`src/rtl/fma16_pkg.sv`:
```
// Shared constants, rounding-mode encoding and stage payload for the fp16 FMA back end.
package fma16_pkg;

  localparam int unsigned NF     = 10;
  localparam int unsigned EW     = 7;
  localparam int unsigned EXPW   = 5;
  localparam int unsigned SUMW   = 36;
  localparam int unsigned BIAS   = 15;
  localparam int unsigned EMAX   = 31;
  localparam int unsigned NFLAGS = 3;

  localparam int unsigned FLAG_NX = 0;
  localparam int unsigned FLAG_UF = 1;
  localparam int unsigned FLAG_OF = 2;

  typedef enum logic [1:0] {
    RZ  = 2'b00,
    RNE = 2'b01,
    RM  = 2'b10,
    RP  = 2'b11
  } rmode_t;

  // Normalised operand held between the normalise and round stages
  typedef struct packed {
    logic          sign;
    logic [EW-1:0] exp;
    logic [NF:0]   sig;
    logic          guard;
    logic          sticky;
    logic          zero;
    logic          zsign;
    rmode_t        rmode;
  } s1_t;

endpackage

```
`src/rtl/fma16_lzc.sv`:
```
// Combinational leading-zero counter; returns W when the input is all zeros.
module fma16_lzc #(
  parameter int unsigned W  = 35,
  parameter int unsigned CW = $clog2(W + 1)
) (
  input  logic [W-1:0]  a_i,
  output logic [CW-1:0] cnt_o
);

  // Ascending scan: the highest set bit is the last one to write the count
  always_comb begin
    cnt_o = CW'(W);
    for (int unsigned i = 0; i < W; i++) begin
      if (a_i[i]) cnt_o = CW'(W - 1 - i);
    end
  end

endmodule

```
`src/rtl/fma16_postnorm.sv`:
```
// fp16 FMA back end: normalise the raw sum magnitude, round to binary16 and raise IEEE flags.
// Two pipeline stages with valid/ready on both sides.
module fma16_postnorm
  import fma16_pkg::*;
(
  input  logic              clk,
  input  logic              reset_n,
  input  logic              in_valid,
  output logic              in_ready,
  input  logic              Ss,
  input  logic [EW-1:0]     Se,
  input  logic [SUMW-1:0]   Sm,
  input  logic              ASticky,
  input  logic              ZeroSign,
  input  logic [1:0]        RoundMode,
  output logic              out_valid,
  input  logic              out_ready,
  output logic [15:0]       Result,
  output logic [NFLAGS-1:0] Flags
);

  localparam int unsigned XW  = EW + 2;
  localparam int unsigned SHW = $clog2(SUMW + 1);
  localparam int unsigned LZW = SUMW - 1;
  localparam int unsigned GB  = SUMW - 3 - NF;
  localparam int unsigned RW  = EW + NF + 1;
  localparam int unsigned EXW = EW + 1;
  localparam logic [EW-1:0] SE_MAX = {1'b0, {(EW-1){1'b1}}};

  logic              s1_v_q, s2_v_q;
  s1_t               s1_q, s1_d;
  logic [15:0]       result_q, res_d;
  logic [NFLAGS-1:0] flags_q, flags_d;
  logic              s2_load;

  logic [SHW-1:0]        lz;
  logic signed [XW-1:0]  se_x, diff;
  logic [XW-1:0]         rsub;
  logic                  use_r, se_pos, shout;
  logic [SHW-1:0]        sh_r, sh_l;
  logic [EW-1:0]         e_n;
  logic [SUMW-1:0]       norm, rmask;

  fma16_lzc #(.W(LZW), .CW(SHW)) u_lzc (
    .a_i   (Sm[LZW-1:0]),
    .cnt_o (lz)
  );

  // Stage 1: pick shift direction/amount so the leading one lands on bit SUMW-2 or E clamps to 0
  always_comb begin
    se_x   = {{(XW-EW){Se[EW-1]}}, Se};
    diff   = se_x - $signed({{(XW-SHW){1'b0}}, lz});
    rsub   = XW'(1) - $unsigned(se_x);
    se_pos = ~Se[EW-1] & (|Se);
    use_r  = 1'b0;
    sh_r   = '0;
    sh_l   = '0;
    e_n    = '0;
    if (Sm[SUMW-1] && !Se[EW-1]) begin
      use_r = 1'b1;
      sh_r  = SHW'(1);
      e_n   = (Se == SE_MAX) ? Se : Se + EW'(1);
    end else if (!Sm[SUMW-1] && !diff[XW-1] && (|diff)) begin
      sh_l = lz;
      e_n  = EW'(diff);
    end else if (!Sm[SUMW-1] && se_pos) begin
      sh_l = SHW'(Se - EW'(1));
    end else begin
      use_r = 1'b1;
      sh_r  = (rsub > XW'(SUMW)) ? SHW'(SUMW) : SHW'(rsub);
    end

    norm  = use_r ? (Sm >> sh_r) : (Sm << sh_l);
    rmask = ~({SUMW{1'b1}} << sh_r);
    shout = use_r & (|(Sm & rmask));

    s1_d.sign   = Ss;
    s1_d.exp    = e_n;
    s1_d.sig    = norm[SUMW-2 -: NF+1];
    s1_d.guard  = norm[GB];
    s1_d.sticky = ASticky | shout | (|norm[GB-1:0]);
    s1_d.zero   = ~(|Sm) & ~ASticky;
    s1_d.zsign  = ZeroSign;
    s1_d.rmode  = rmode_t'(RoundMode);
  end

  logic           nx, inc, of, inf_sel;
  logic [RW-1:0]  rnd;
  logic [EXW-1:0] e_r;

  // Stage 2: round on {exp,frac} so a fraction carry bumps the exponent for free
  always_comb begin
    nx  = s1_q.guard | s1_q.sticky;
    inc = 1'b0;
    case (s1_q.rmode)
      RZ:  inc = 1'b0;
      RNE: inc = s1_q.guard & (s1_q.sig[0] | s1_q.sticky);
      RM:  inc = s1_q.sign & nx;
      RP:  inc = ~s1_q.sign & nx;
    endcase
    rnd     = {1'b0, s1_q.exp, s1_q.sig[NF-1:0]} + RW'(inc);
    e_r     = rnd[RW-1:NF];
    of      = (e_r >= EXW'(EMAX));
    inf_sel = (s1_q.rmode == RNE) | ((s1_q.rmode == RP) & ~s1_q.sign) |
              ((s1_q.rmode == RM) & s1_q.sign);

    res_d            = {s1_q.sign, e_r[EXPW-1:0], rnd[NF-1:0]};
    flags_d          = '0;
    flags_d[FLAG_NX] = nx;
    flags_d[FLAG_UF] = (s1_q.exp == '0) & nx;
    if (s1_q.zero) begin
      res_d   = {s1_q.zsign, (EXPW+NF)'(0)};
      flags_d = '0;
    end else if (of) begin
      res_d            = inf_sel ? {s1_q.sign, {EXPW{1'b1}}, {NF{1'b0}}}
                                 : {s1_q.sign, {(EXPW-1){1'b1}}, 1'b0, {NF{1'b1}}};
      flags_d          = '0;
      flags_d[FLAG_OF] = 1'b1;
      flags_d[FLAG_NX] = 1'b1;
    end
  end

  assign s2_load  = ~s2_v_q | out_ready;
  assign in_ready = reset_n & (~s1_v_q | s2_load);

  always_ff @(posedge clk) begin
    if (!reset_n) begin
      s1_v_q   <= 1'b0;
      s2_v_q   <= 1'b0;
      s1_q     <= '0;
      result_q <= '0;
      flags_q  <= '0;
    end else begin
      if (~s1_v_q | s2_load) begin
        s1_v_q <= in_valid;
        if (in_valid) s1_q <= s1_d;
      end
      if (s2_load) begin
        s2_v_q <= s1_v_q;
        if (s1_v_q) begin
          result_q <= res_d;
          flags_q  <= flags_d;
        end
      end
    end
  end

  assign out_valid = s2_v_q;
  assign Result    = result_q;
  assign Flags     = flags_q;

endmodule

```
`config.mk`:
```
export PLATFORM = ihp-sg13g2
export DESIGN_NAME = fma16_postnorm
export DESIGN_NICKNAME = d
export VERILOG_FILES = /design/src/rtl/fma16_pkg.sv /design/src/rtl/fma16_lzc.sv /design/src/rtl/fma16_postnorm.sv
export SDC_FILE = /design/constraint.sdc
export NUM_CORES = 1
export LEC_CHECK = 0
export BUFFER_PORTS_ARGS = -buffer_cell sg13g2_buf_4
export CAP_MARGIN = 20
export CELL_PAD_IN_SITES_DETAIL_PLACEMENT = 0
export CELL_PAD_IN_SITES_GLOBAL_PLACEMENT = 2
export CORE_MARGIN = 35
export CORE_UTILIZATION = 43
export DETAILED_ROUTE_END_ITERATION = 8
export MAX_ROUTING_LAYER = Metal4
export PLACE_DENSITY = 0.95
export RECOVER_POWER = 100
export SETUP_SLACK_MARGIN = 0.3
export SLEW_MARGIN = 15
export SYNTH_ARGS = -nofsm -noshare
export SYNTH_HDL_FRONTEND = slang
export SYNTH_HIERARCHICAL = 1
export SYNTH_SLANG_ARGS = --single-unit
```
`constraint.sdc`:
```
create_clock -name clk -period 8.5 [get_ports clk]
set_clock_uncertainty 0.15 [all_clocks]
set_input_delay 1.7 -clock clk [delete_from_list [all_inputs] [get_ports clk]]
set_output_delay 1.7 -clock clk [all_outputs]
set_load 0.02 [all_outputs]
```
; Word-level counts from Yosys, hierarchy flattened
; Cells that the tools add are included.
; W data, S select, Z words.
[totals]
word_cells = 123
out_inout_bits = 21
reg_bits = 45
in_bits = 52
[op_classes]
addsub = 5
mux = 55
bitwise = 26
magnitude_cmp = 2
eq_ne = 4
shift = 3
reduce_logical = 16
[op_table]
columns = cell, n
row1 = $mux W6, 39
row2 = $reduce_or A36 Y1, 2
row3 = $and A36 B36 Y36, 1
row4 = $not A36 Y36, 1
row5 = $shl A36 B6 Y34, 1
row6 = $shl A36 B6 Y36 const A, 1
row7 = $shr A36 B6 Y34, 1
row8 = $mux W34, 1
row9 = $reduce_or A23 Y1, 1
row10 = $mux W7, 3
row11 = $add A17 B1 Y18, 1
row12 = $mux W16, 1
row13 = $mux W15, 1
row14 = $mux W11, 1
row15 = $and A1 B1 Y1, 10
row16 = $gt A9 B6 Y1 const B, 1
row17 = $reduce_or A9 Y1, 1
row18 = $ge A8 B5 Y1 const B, 1
row19 = $or A1 B1 Y1, 8
row20 = $sub A2 B7 Y8 const A, 1
row21 = $sub A7 B7 Y8, 1
row22 = $add A7 B1 Y7 const B, 1
row23 = $eq A7 B6 Y1 const B, 1
row24 = $logic_not A7 Y1, 1
row25 = 13 further kinds, 30

; Depth between registers and ports, before layout
; Gate-level depths: netlist (run 1).
[logic_depth]
ltp_word = 48
ltp_mapped = 23
mapped_depth_nobuf = 17

; By module
; The synthesis (run 1) kept the hierarchy.
[by_module_without_submodules]
columns = mod, cells_each, seq_area_each_um2, instances, area_per_inst_um2
row1 = fma16_postnorm, 1105, 2155.5, 1, 14049.1
row2 = fma16_lzc, 79, 0.0, 1, 778.4

; Worst setup path before layout (run 1)
; No wires, ideal clock.
[synth_path]
kind = input-to-reg
start = input Sm[23]
end = register s1_q[4] (netlist name)
n_path_buf = 3
arrival_ps = 4113
t_required_ps = 8226
stages = 20
slack_ps = 4114
setup_ps = 124
path_cell_list = nand2b_1 > a21oi_1 > nor4_2 > a21oi_1 > a221oi_1 > nand2b_2 > a221oi_1 > or4_1 > and3_2 > o21ai_1 > buf_4 > a22oi_1 > buf_8 > buf_16 > mux2_2 > mux4_1 > mux2_1 > nor4_2 > a21oi_1 > or4_1
[synth_via]
elab_chain_len = 25
elab_cells_between_ends = 34
classes_between = add/sub: 1 / shift: 3 / mux: 19 / bitwise: 5 / reduce/logical: 6
[synth_rtl]
columns = item, line
row1 = "start, declared", fma16_postnorm.sv:12  ; input logic [SUMW-1:0] Sm,
row2 = $mux W6 * (12 in series), fma16_lzc.sv:14  ; if (a_i[i]) cnt_o = CW'(W - 1 - i);
row3 = net lz[0], fma16_postnorm.sv:36  ; logic [SHW-1:0] lz;
row4 = "parallel branches: the longest is 12 deep, another holds $sub A7 B7 Y8", n/a
row5 = $or A1 B1 Y1 *, fma16_postnorm.sv:81  ; s1_d.sticky = ASticky | shout | (|norm[GB-1:0]);
row6 = "end signal, assigned", fma16_postnorm.sv:130  ; s1_q <= '0;
row7 = "end signal, assigned", fma16_postnorm.sv:136  ; if (in_valid) s1_q <= s1_d;
row8 = "end, declared", fma16_postnorm.sv:31  ; s1_t s1_q, s1_d;
; Mark *: on every way through the listed nets, which the timed path passes.
; A chain may end at the register's enable or synchronous reset.

; Worst setup path in the final report (run 1)
[layout_path]
start = input Sm[4]
end = register s1_q[4] (netlist name)
[layout_via]
elab_chain_len = 44
elab_cells_between_ends = 53
classes_between = add/sub: 1 / shift: 3 / mux: 38 / bitwise: 5 / reduce/logical: 6
[layout_rtl]
columns = item, line
row1 = $mux W6 * (31 in series), fma16_lzc.sv:14
row2 = net lz[0], fma16_postnorm.sv:36
row3 = "parallel branches: the longest is 12 deep, another holds $sub A7 B7 Y8", n/a
row4 = $or A1 B1 Y1 *, fma16_postnorm.sv:81
; Marked as above.

==> results of run 1 <==
-- final cells by class --
| class | count | area [sq um] | area share (%) |
|---|---|---|---|
| multi-input cells | 953 | 10890 | 69.73 |
| flip-flops and latches | 44 | 2156 | 13.80 |
| repair buffers | 190 | 1735 | 11.11 |
| tie cells | 44 | 319.3 | 2.045 |
| inverters | 52 | 284.9 | 1.824 |
| clock buffers | 9 | 212.3 | 1.359 |
| clock inverters | 4 | 21.77 | 0.1394 |
-- placed cells by master, fill, tap and decap left out, types with 38 or more instances in the layout --
| master | netlist | final |
|---|---|---|
| a22oi_1 | 43 | 43 |
| inv_1 | 51 | 55 |
| nand3_1 | 58 | 58 |
| nor2_1 | 110 | 110 |
| buf_4 | 13 | 48 |
| o21ai_1 | 105 | 105 |
| nor3_1 | 38 | 38 |
| tiehi | 1 | 44 |
| a21oi_1 | 107 | 107 |
| dfrbpq_1 | 44 | 44 |
| nand2_1 | 101 | 101 |
| buf_1 | 67 | 141 |
| mux2_1 | 85 | 85 |
-- flip-flops by register name (all words and copies together), names as in the netlist --
| name | cells |
|---|---|
| Result | 16 |
| s1_v_q | 1 |
| out_valid | 1 |
| Flags | 3 |
| s1_q | 23 |
-- worst min-delay path by stage --
stage                 endpoint  slack (ps)  cells after the start
floorplan              s1_q[2]         130                      2
finish              Result[11]         140                      2
detailed placement  Result[11]         140                      2
global placement      Flags[2]         140                      2
global route        Result[11]         170                      2
CTS                 Result[11]         150                      2
-- critical path, stage by stage --
cell	delay (ps)
buf_1	110
buf_1	180
nor2_1	90
a221oi_1	80
o21ai_1	170
nand3_1	120
a221oi_1	360
nand2b_2	170
a221oi_1	200
or4_1	140
and3_2	160
o21ai_1	220
a22oi_1	400
buf_1	280
buf_1	290
mux4_1	350
nor2_1	80
and4_1	160
or4_1	110
a22oi_1	90
or4_1	170
-- power breakdown --
group / switching, mW / internal (mW)
Combinational: 0.155 / 0.102
Clock: 0.0517 / 0.0791
Sequential: 0.00660 / 0.294
-- kinds of logic after synthesis --
family,after synthesis
XOR/XNOR,23
multiplexers,118
other,1
buffers and inverters,186
AO/OA/AOI/OAI,317
flip-flops,44
AND/OR/NAND/NOR,495
-- layer usage --
metal	vias to the layer above	wire length, microns	GRT usage (%)	part of all wire [%]
Metal1	4528	-	-	-
Metal2	4632	19390	20.32	43
Metal3	598	20610	14.25	46
Metal4	0	4591	0.8603	10
Metal5	-	0	-	0
-- per-stage QoR --
stage	power (mW)	worst slack [ps]	util (%)	hold WS [ps]	std cells
finish	0.6906	2763	46.46	138.9	1296
global route	0.7217	2493	46.46	167.0	1296
CTS	0.6889	2951	46.96	149.5	1296
detailed placement	0.5570	2763	46.26	140.7	1283
global placement	0.5563	2805	46.26	137.8	1283
floorplan	0.4852	4114	-	128.4	1227
==> out/metrics.yaml, run 1 <==
status: "finished, final reports clean"
vias: 9758
clk_latency_ps: 170
drt-pass1-iter-count: 7
cp.required_ps: 8400
maxCapViolations: 0
drtIter0Drc: 848
layout.nets: 1346
yosysWarnings: 4
hold_viol_final: 0
arrival_ps: 5640
std_cell_rows: 48
antennaDiodeCount: 0
synth.area.top_cells: "dfrbpq_1, mux2_1, mux4_1"
fin_crit_ps: 5737
cts_setup_buffers: 0
path_clk_slew_ps: 30
rsz0062_at_grt: "false"
cts_tree: "done"
synthMuxAreaShare_pct: 18.76
grt.total_usage_pct: 12.00
slew_violations: 0
ys_ff_latch: 44
grt_pass1_wl_microns: 66330
synth_flop_cell: "dfrbpq_1"
start_util_pct: 44.11
die_h_microns: 255.7
num_tap_cells: 0
setup_violations: 0
cts.sink_count: 44
grt_max_degree: 9
cts_buffers: 9
cts_resized: 0
synth_top_cell_area_share_pct: 14.54
p_leak_nw: 1164
synth_top_area_cell: "dfrbpq_1"
place_congestion: 0.7049
worst_pin_slew_ps: 439.2
synth-compound-area-share_pct: 21.89
max_slew_margin_pct: 82.48
syn_to_final_growth_pct: 5.323
post-route-period-util_pct: 67.49
stdcell_area_sq_um: 15620
synth_comb_area_leader: "simple AND/OR/NAND/NOR gates"
die_area_sq_um: 65390
dpl-instance-area_sq_um: 15550
fill_cells: 2203
synth_cell_types: 41
viasPerCell: 7.529
drc: 0
wirelength_microns: 44590
io_buffers: 72
grt_overflow_total: 0
cp-start-kind: "input pin"
crit_start: "Sm[4]"
yosys.area_share.xor_xnor_pct: 2.252
crit_path_max_fanout: 8
io_pins: 73
hold_buffers: 0
r2r-end: "Result[6]"
drv_fanout: 0
tns_ps: 0
r2r_setup_slack_ps: 6100
worstReg2RegStart: "s1_q[0]"
end_kind: "flop"
syn_area_sq_um: 14830
core-area_sq_um: 33620
yosys.area_share.simple_pct: 30.53
antenna_left: 0
die_w_microns: 255.7
drive_gt1_share_pct: 6.096
htreeDepth: 3
powerDensity_nw_per_um2: 44.22
rr_worst_depth: 13
min_from: "Result[11]"
hp-class: "reg -> reg"
antenna_found_initial: 0
yosysMostFrequentCell: "nor2_1"
avgSynthCellArea_sq_um: 12.52
critPathCapture: "s1_q[4]"
hpwl_microns: 37210
ir_drop_v: 0.0009888
crit_type: "in -> reg"
root_buffer: "buf_8"
ys_seq_area_share_pct: 14.54
wl_per_cell_microns: 34.41
grt_pass1_vias: 9364
netlist_instances: 1184
fmax_mhz: 174.3
synth_commonest_cells: "nor2_1, a21oi_1, o21ai_1"
cts_max_path_buffers: 2
Note: power is estimated with default switching activity, not from simulation.
==> run 2, diff against run 1 <==
- CORE_UTILIZATION: 43 -> 36
- PLACE_DENSITY: 0.95 -> 0.85
- clock period: 8.5 -> 5.1 ns (I/O delays scaled with it)
==> run 2 against run 1 <==
- cell count increased by 1.0%
- sequential power increased by 67%
- largest cell class unchanged
- critical endpoint is now s1_q[5]
- critical path depth increased by 1
- wire length increased by 3.4%
- clock-buffer cell count unchanged
- global-route usage decreased by 1.1 points
- first-iteration DRC count decreased by 18%
- via count decreased by 1.6%
- final area increased by 0.79%
- die area increased by 14%
==> out/metrics.yaml, run 2 (synthesis gave the netlist of run 1 again) <==
drt-pass1-iter-count: 5
htreeDepth: 3
grt_pass1_vias: 9244
fin_crit_ps: 4724
crit_path_max_fanout: 8
rr_worst_depth: 13
dp_cells: 1295
hpwl_microns: 38650
cp-start-kind: "input pin"
wl_metal2_microns: 21410
num_tap_cells: 0
stdcell_count: 1309
ir_drop_v: 0.001754
antenna_found_initial: 0
layout.nets: 1359
dr_wl_metal3_microns: 21240
hp-class: "reg -> reg"
worstSetupPathDepth: 22
maxCapViolations: 0
root_buffer: "buf_8"
clk_latency_ps: 180
status: "finished, final reports clean"
final_common_cell: "buf_1"
ff_latch_area_sq_um: 2156
setup_violations: 0
p_leak_nw: 1542
worstReg2RegStart: "s1_q[0]"
cp_num_buf_inv: 5
cts_max_path_buffers: 2
critPathTopFamily: "compound AO/OA/AOI/OAI gates"
post-route-period-util_pct: 92.62
grt_overflow_total: 0
cts_resized: 0
fmax_mhz: 211.7
wl_per_cell_microns: 35.21
wirelength_microns: 46090
highest_layer: "Metal4"
cp_slowest_cell: "a22oi_1"
cp.required_ps: 5000
arrival_ps: 4620
antenna_left: 0
cts.sink_count: 44
grt_pass1_wl_microns: 67620
mostFrequentLayoutCells: "buf_1, nor2_1, a21oi_1"
antennaDiodeCount: 0
start_util_pct: 37.24
path_common_cell: "buf_1"
cts_setup_buffers: 0
std_cell_rows: 52
rsz0062_at_grt: "false"
die_area_sq_um: 74500
tns_ps: 0
grt_max_degree: 9
die_w_microns: 273.0
cts_buffers: 9
crit_start: "Sm[4]"
drtIter0Drc: 699
syn_to_final_growth_pct: 6.154
crit_chain: "buf_4, buf_1, nor2_1, a221oi_1, o21ai_1, nand3_1, a221oi_1, buf_1, nand2b_1, a221oi_1, or4_1, and3_1, o21ai_1, a22oi_1, buf_1, buf_1, mux2_1, mux2_1, mux4_1, nand2_1, a21o_1, a21oi_1"
core-area_sq_um: 39820
final.hold.worst_slack_ps: 139.2
cts_tree: "done"
multi_input_area_sq_um: 10880
top_register: "s1_q"
critPathMaxStageDelay_ps: 300
worst_pin_slew_ps: 432.2
fill_cells: 2689
hold_buffers: 0
slew_violations: 0
power_mw: 1.154
largest_register_ffs: 23
die_h_microns: 273.0
drv_fanout: 0
max_slew_margin_pct: 82.76
io_pins: 73
io_buffers: 72
powerDensity_nw_per_um2: 73.32
drive_gt1_share_pct: 6.570
end_kind: "flop"
vias: 9604
grt.total_usage_pct: 10.89
r2r_setup_slack_ps: 2700
r2r-end: "Result[6]"
viasPerCell: 7.337
drc: 0
path_clk_slew_ps: 30
place_congestion: 0.7078
crit_type: "in -> reg"
hold_viol_final: 0
critPathCapture: "s1_q[5]"
metal4_length_microns: 3436
## run 2: power breakdown
group	internal (mW)	switching (mW)
sequential	0.491	0.0112
clock	0.132	0.0886
combinational	0.173	0.258
total	0.795	0.358
## run 2: how the worst min path moves through the flow
stage	startpoint	end	slack, ps	depth (start not counted)
finish	Flags[2]	Flags[2]	140	2
global route	Flags[2]	Flags[2]	160	2
CTS	Flags[2]	Flags[2]	150	2
detailed placement	Result[11]	Result[11]	140	2
global placement	s1_q[2]	s1_q[2]	140	2
floorplan	s1_q[2]	s1_q[2]	130	2
## run 2: per-layer routing
metal | global-route usage, % | vias up
Metal3 | 12.94 | 488
Metal5 | - | -
Metal2 | 18.89 | 4555
Metal1 | - | 4561
Metal4 | 0.3164 | 0
## run 2: area by class of cell
type                    count  share of cell area, %
multi-input cells         953                  69.12
flip-flops and latches     44                  13.69
repair buffers            203                  11.86
tie cells                  44                  2.029
inverters                  52                  1.810
clock buffers               9                  1.349
clock inverters             4                 0.1383
## run 2: metrics by stage
stage	util (%)	instance area (sq um)	setup slack [ps]
2_1_floorplan	-	15140	1394
3_3_place_gp	39.36	15670	401.0
3_5_place_dp	39.36	15670	337.9
4_1_cts	39.95	15910	522.4
5_1_grt	39.54	15740	205.6
6_report	39.54	15740	376.3
## run 2: worst min-delay path, stage by stage, from the launching register on
cell and delay (ps):
dfrbpq_1 170, nand2_1 30, a21oi_1 50
==> run 3, diff against run 2 <==
- BUFFER_PORTS_ARGS: -buffer_cell sg13g2_buf_4 -> -buffer_cell sg13g2_buf_2
- CAP_MARGIN: 20 -> not set
==> run 3 against run 2 <==
- wire length about the same
- fmax about the same
- global-route usage about the same
- clock-buffer cell count unchanged
- die area unchanged
- final area decreased by 2.0%
- hold slack improved by 12 ps
- register-to-register slack about the same
- sequential share of layout area increased by 0.28 points
- non-clock buffer count decreased by 4
==> out/metrics.yaml, run 3 (synthesis gave the netlist of run 1 again) <==
clk_latency_ps: 180
drive_gt1_share_pct: 6.437
cts.sink_count: 44
cp.required_ps: 5010
post-route-period-util_pct: 92.58
grt_pass1_wl_microns: 67750
io_pins: 73
core-area_sq_um: 39820
drv_fanout: 0
die_area_sq_um: 74500
start_util_pct: 37.24
end_kind: "flop"
fin_crit_ps: 4722
drt-pass1-iter-count: 4
cp_num_buf_inv: 4
viasPerCell: 7.261
syn_to_final_growth_pct: 4.001
tns_ps: 0
path_common_cell: "a221oi_1"
std_cell_rows: 52
hold_viol_final: 0
grt.total_usage_pct: 10.90
slew_violations: 0
final_common_cell: "buf_1"
cts_buffers: 9
worst_pin_slew_ps: 442.1
crit_path_max_fanout: 8
largest_register_ffs: 23
maxCapViolations: 0
drc: 0
ff_latch_area_sq_um: 2156
crit_type: "in -> reg"
powerDensity_nw_per_um2: 74.44
antenna_left: 0
mostFrequentLayoutCells: "buf_1, nor2_1, a21oi_1"
cts_setup_buffers: 0
hpwl_microns: 38320
p_leak_nw: 1558
wirelength_microns: 46100
cts_resized: 0
htreeDepth: 3
timing.final.ws_setup_ps: 378.3
multi_input_area_sq_um: 10890
antennaDiodeCount: 0
hp-class: "reg -> reg"
crit_chain: "buf_1, nand2b_1, a221oi_1, o21ai_1, nand3_1, a221oi_1, nand2b_2, a221oi_1, or4_1, nand3_1, a21o_1, nand3_1, buf_1, buf_1, buf_2, mux4_1, or2_1, a221oi_1, nor2_1"
io_buffers: 72
drtIter0Drc: 811
num_tap_cells: 0
max_slew_margin_pct: 82.37
status: "finished, final reports clean"
cts_max_path_buffers: 2
root_buffer: "buf_8"
setup_violations: 0
layout.nets: 1355
ir_drop_v: 0.004258
grt_overflow_total: 0
grt_max_degree: 9
vias: 9475
path_clk_slew_ps: 30
hold_buffers: 0
fmax_mhz: 211.8
cts_tree: "done"
cp-start-kind: "input pin"
wl_per_cell_microns: 35.33
place_congestion: 0.6966
rsz0062_at_grt: "false"
arrival_ps: 4630
critPathMaxStageDelay_ps: 390
place_worst_setup_slack_ps: 439.2
cp_slowest_cell: "a221oi_1"
die_w_microns: 273.0
die_h_microns: 273.0
antenna_found_initial: 0
top_register: "s1_q"
critPathTopFamily: "compound AO/OA/AOI/OAI gates"
grt_pass1_vias: 9391
fill_cells: 2699
-- run 3: changes by cell type in the layout (fill, tap and decap cells not counted), sizes merged --
cell,change
buf,-3
dlygate4sd2,-1
-- run 3: worst paths after layout --
kind / start / end / slack [ps] / cells after the start
min: Result[13] / Result[13] / 150 / 2
max: Sm[1] / s1_q[11] / 380 / 19
min reg2reg: Result[13] / Result[13] / 150 / 2
max reg2reg: s1_q[0] / Result[6] / 2690 / 13
-- run 3: per-layer routing --
layer,wire [microns],up-vias,GRT usage (%),share of wire (%)
Metal1,-,4543,-,-
Metal2,20940,4516,18.34,45
Metal3,22040,416,13.34,48
Metal4,3127,0,0.4085,6.8
Metal5,0,-,-,0
-- run 3: final cells by class --
cell class	count	share of cell area (%)
multi-input cells	953	70.59
tie cells	44	2.071
flip-flops and latches	44	13.98
repair buffers	199	10.00
inverters	52	1.847
clock inverters	4	0.1412
clock buffers	9	1.376
-- run 3: power breakdown --
group          internal [mW]  switching [mW]  total (mW)
Sequential             0.491          0.0112       0.502
Combinational          0.163           0.260       0.423
Clock                  0.132          0.0904       0.224
Total                  0.785           0.361        1.15
-- run 3: per-stage QoR --
step	power [mW]	utilization, %	instances	instance area [sq um]	hold slack [ps]
floorplan	0.8085	-	1227	15140	128.4
global placement	0.9198	38.27	1292	15240	135.0
detailed placement	0.9204	38.27	1292	15240	147.5
CTS	1.144	38.86	1305	15470	155.8
global route	1.200	38.74	1305	15420	166.2
finish	1.148	38.74	1305	15420	151.1
-- run 3: worst min-delay path, delay by kind of cell (launching register included) --
family           cells  cell delay, ps
AND/OR/NAND/NOR      1              30
flip-flops           1             170
AO/OA/AOI/OAI        1              50
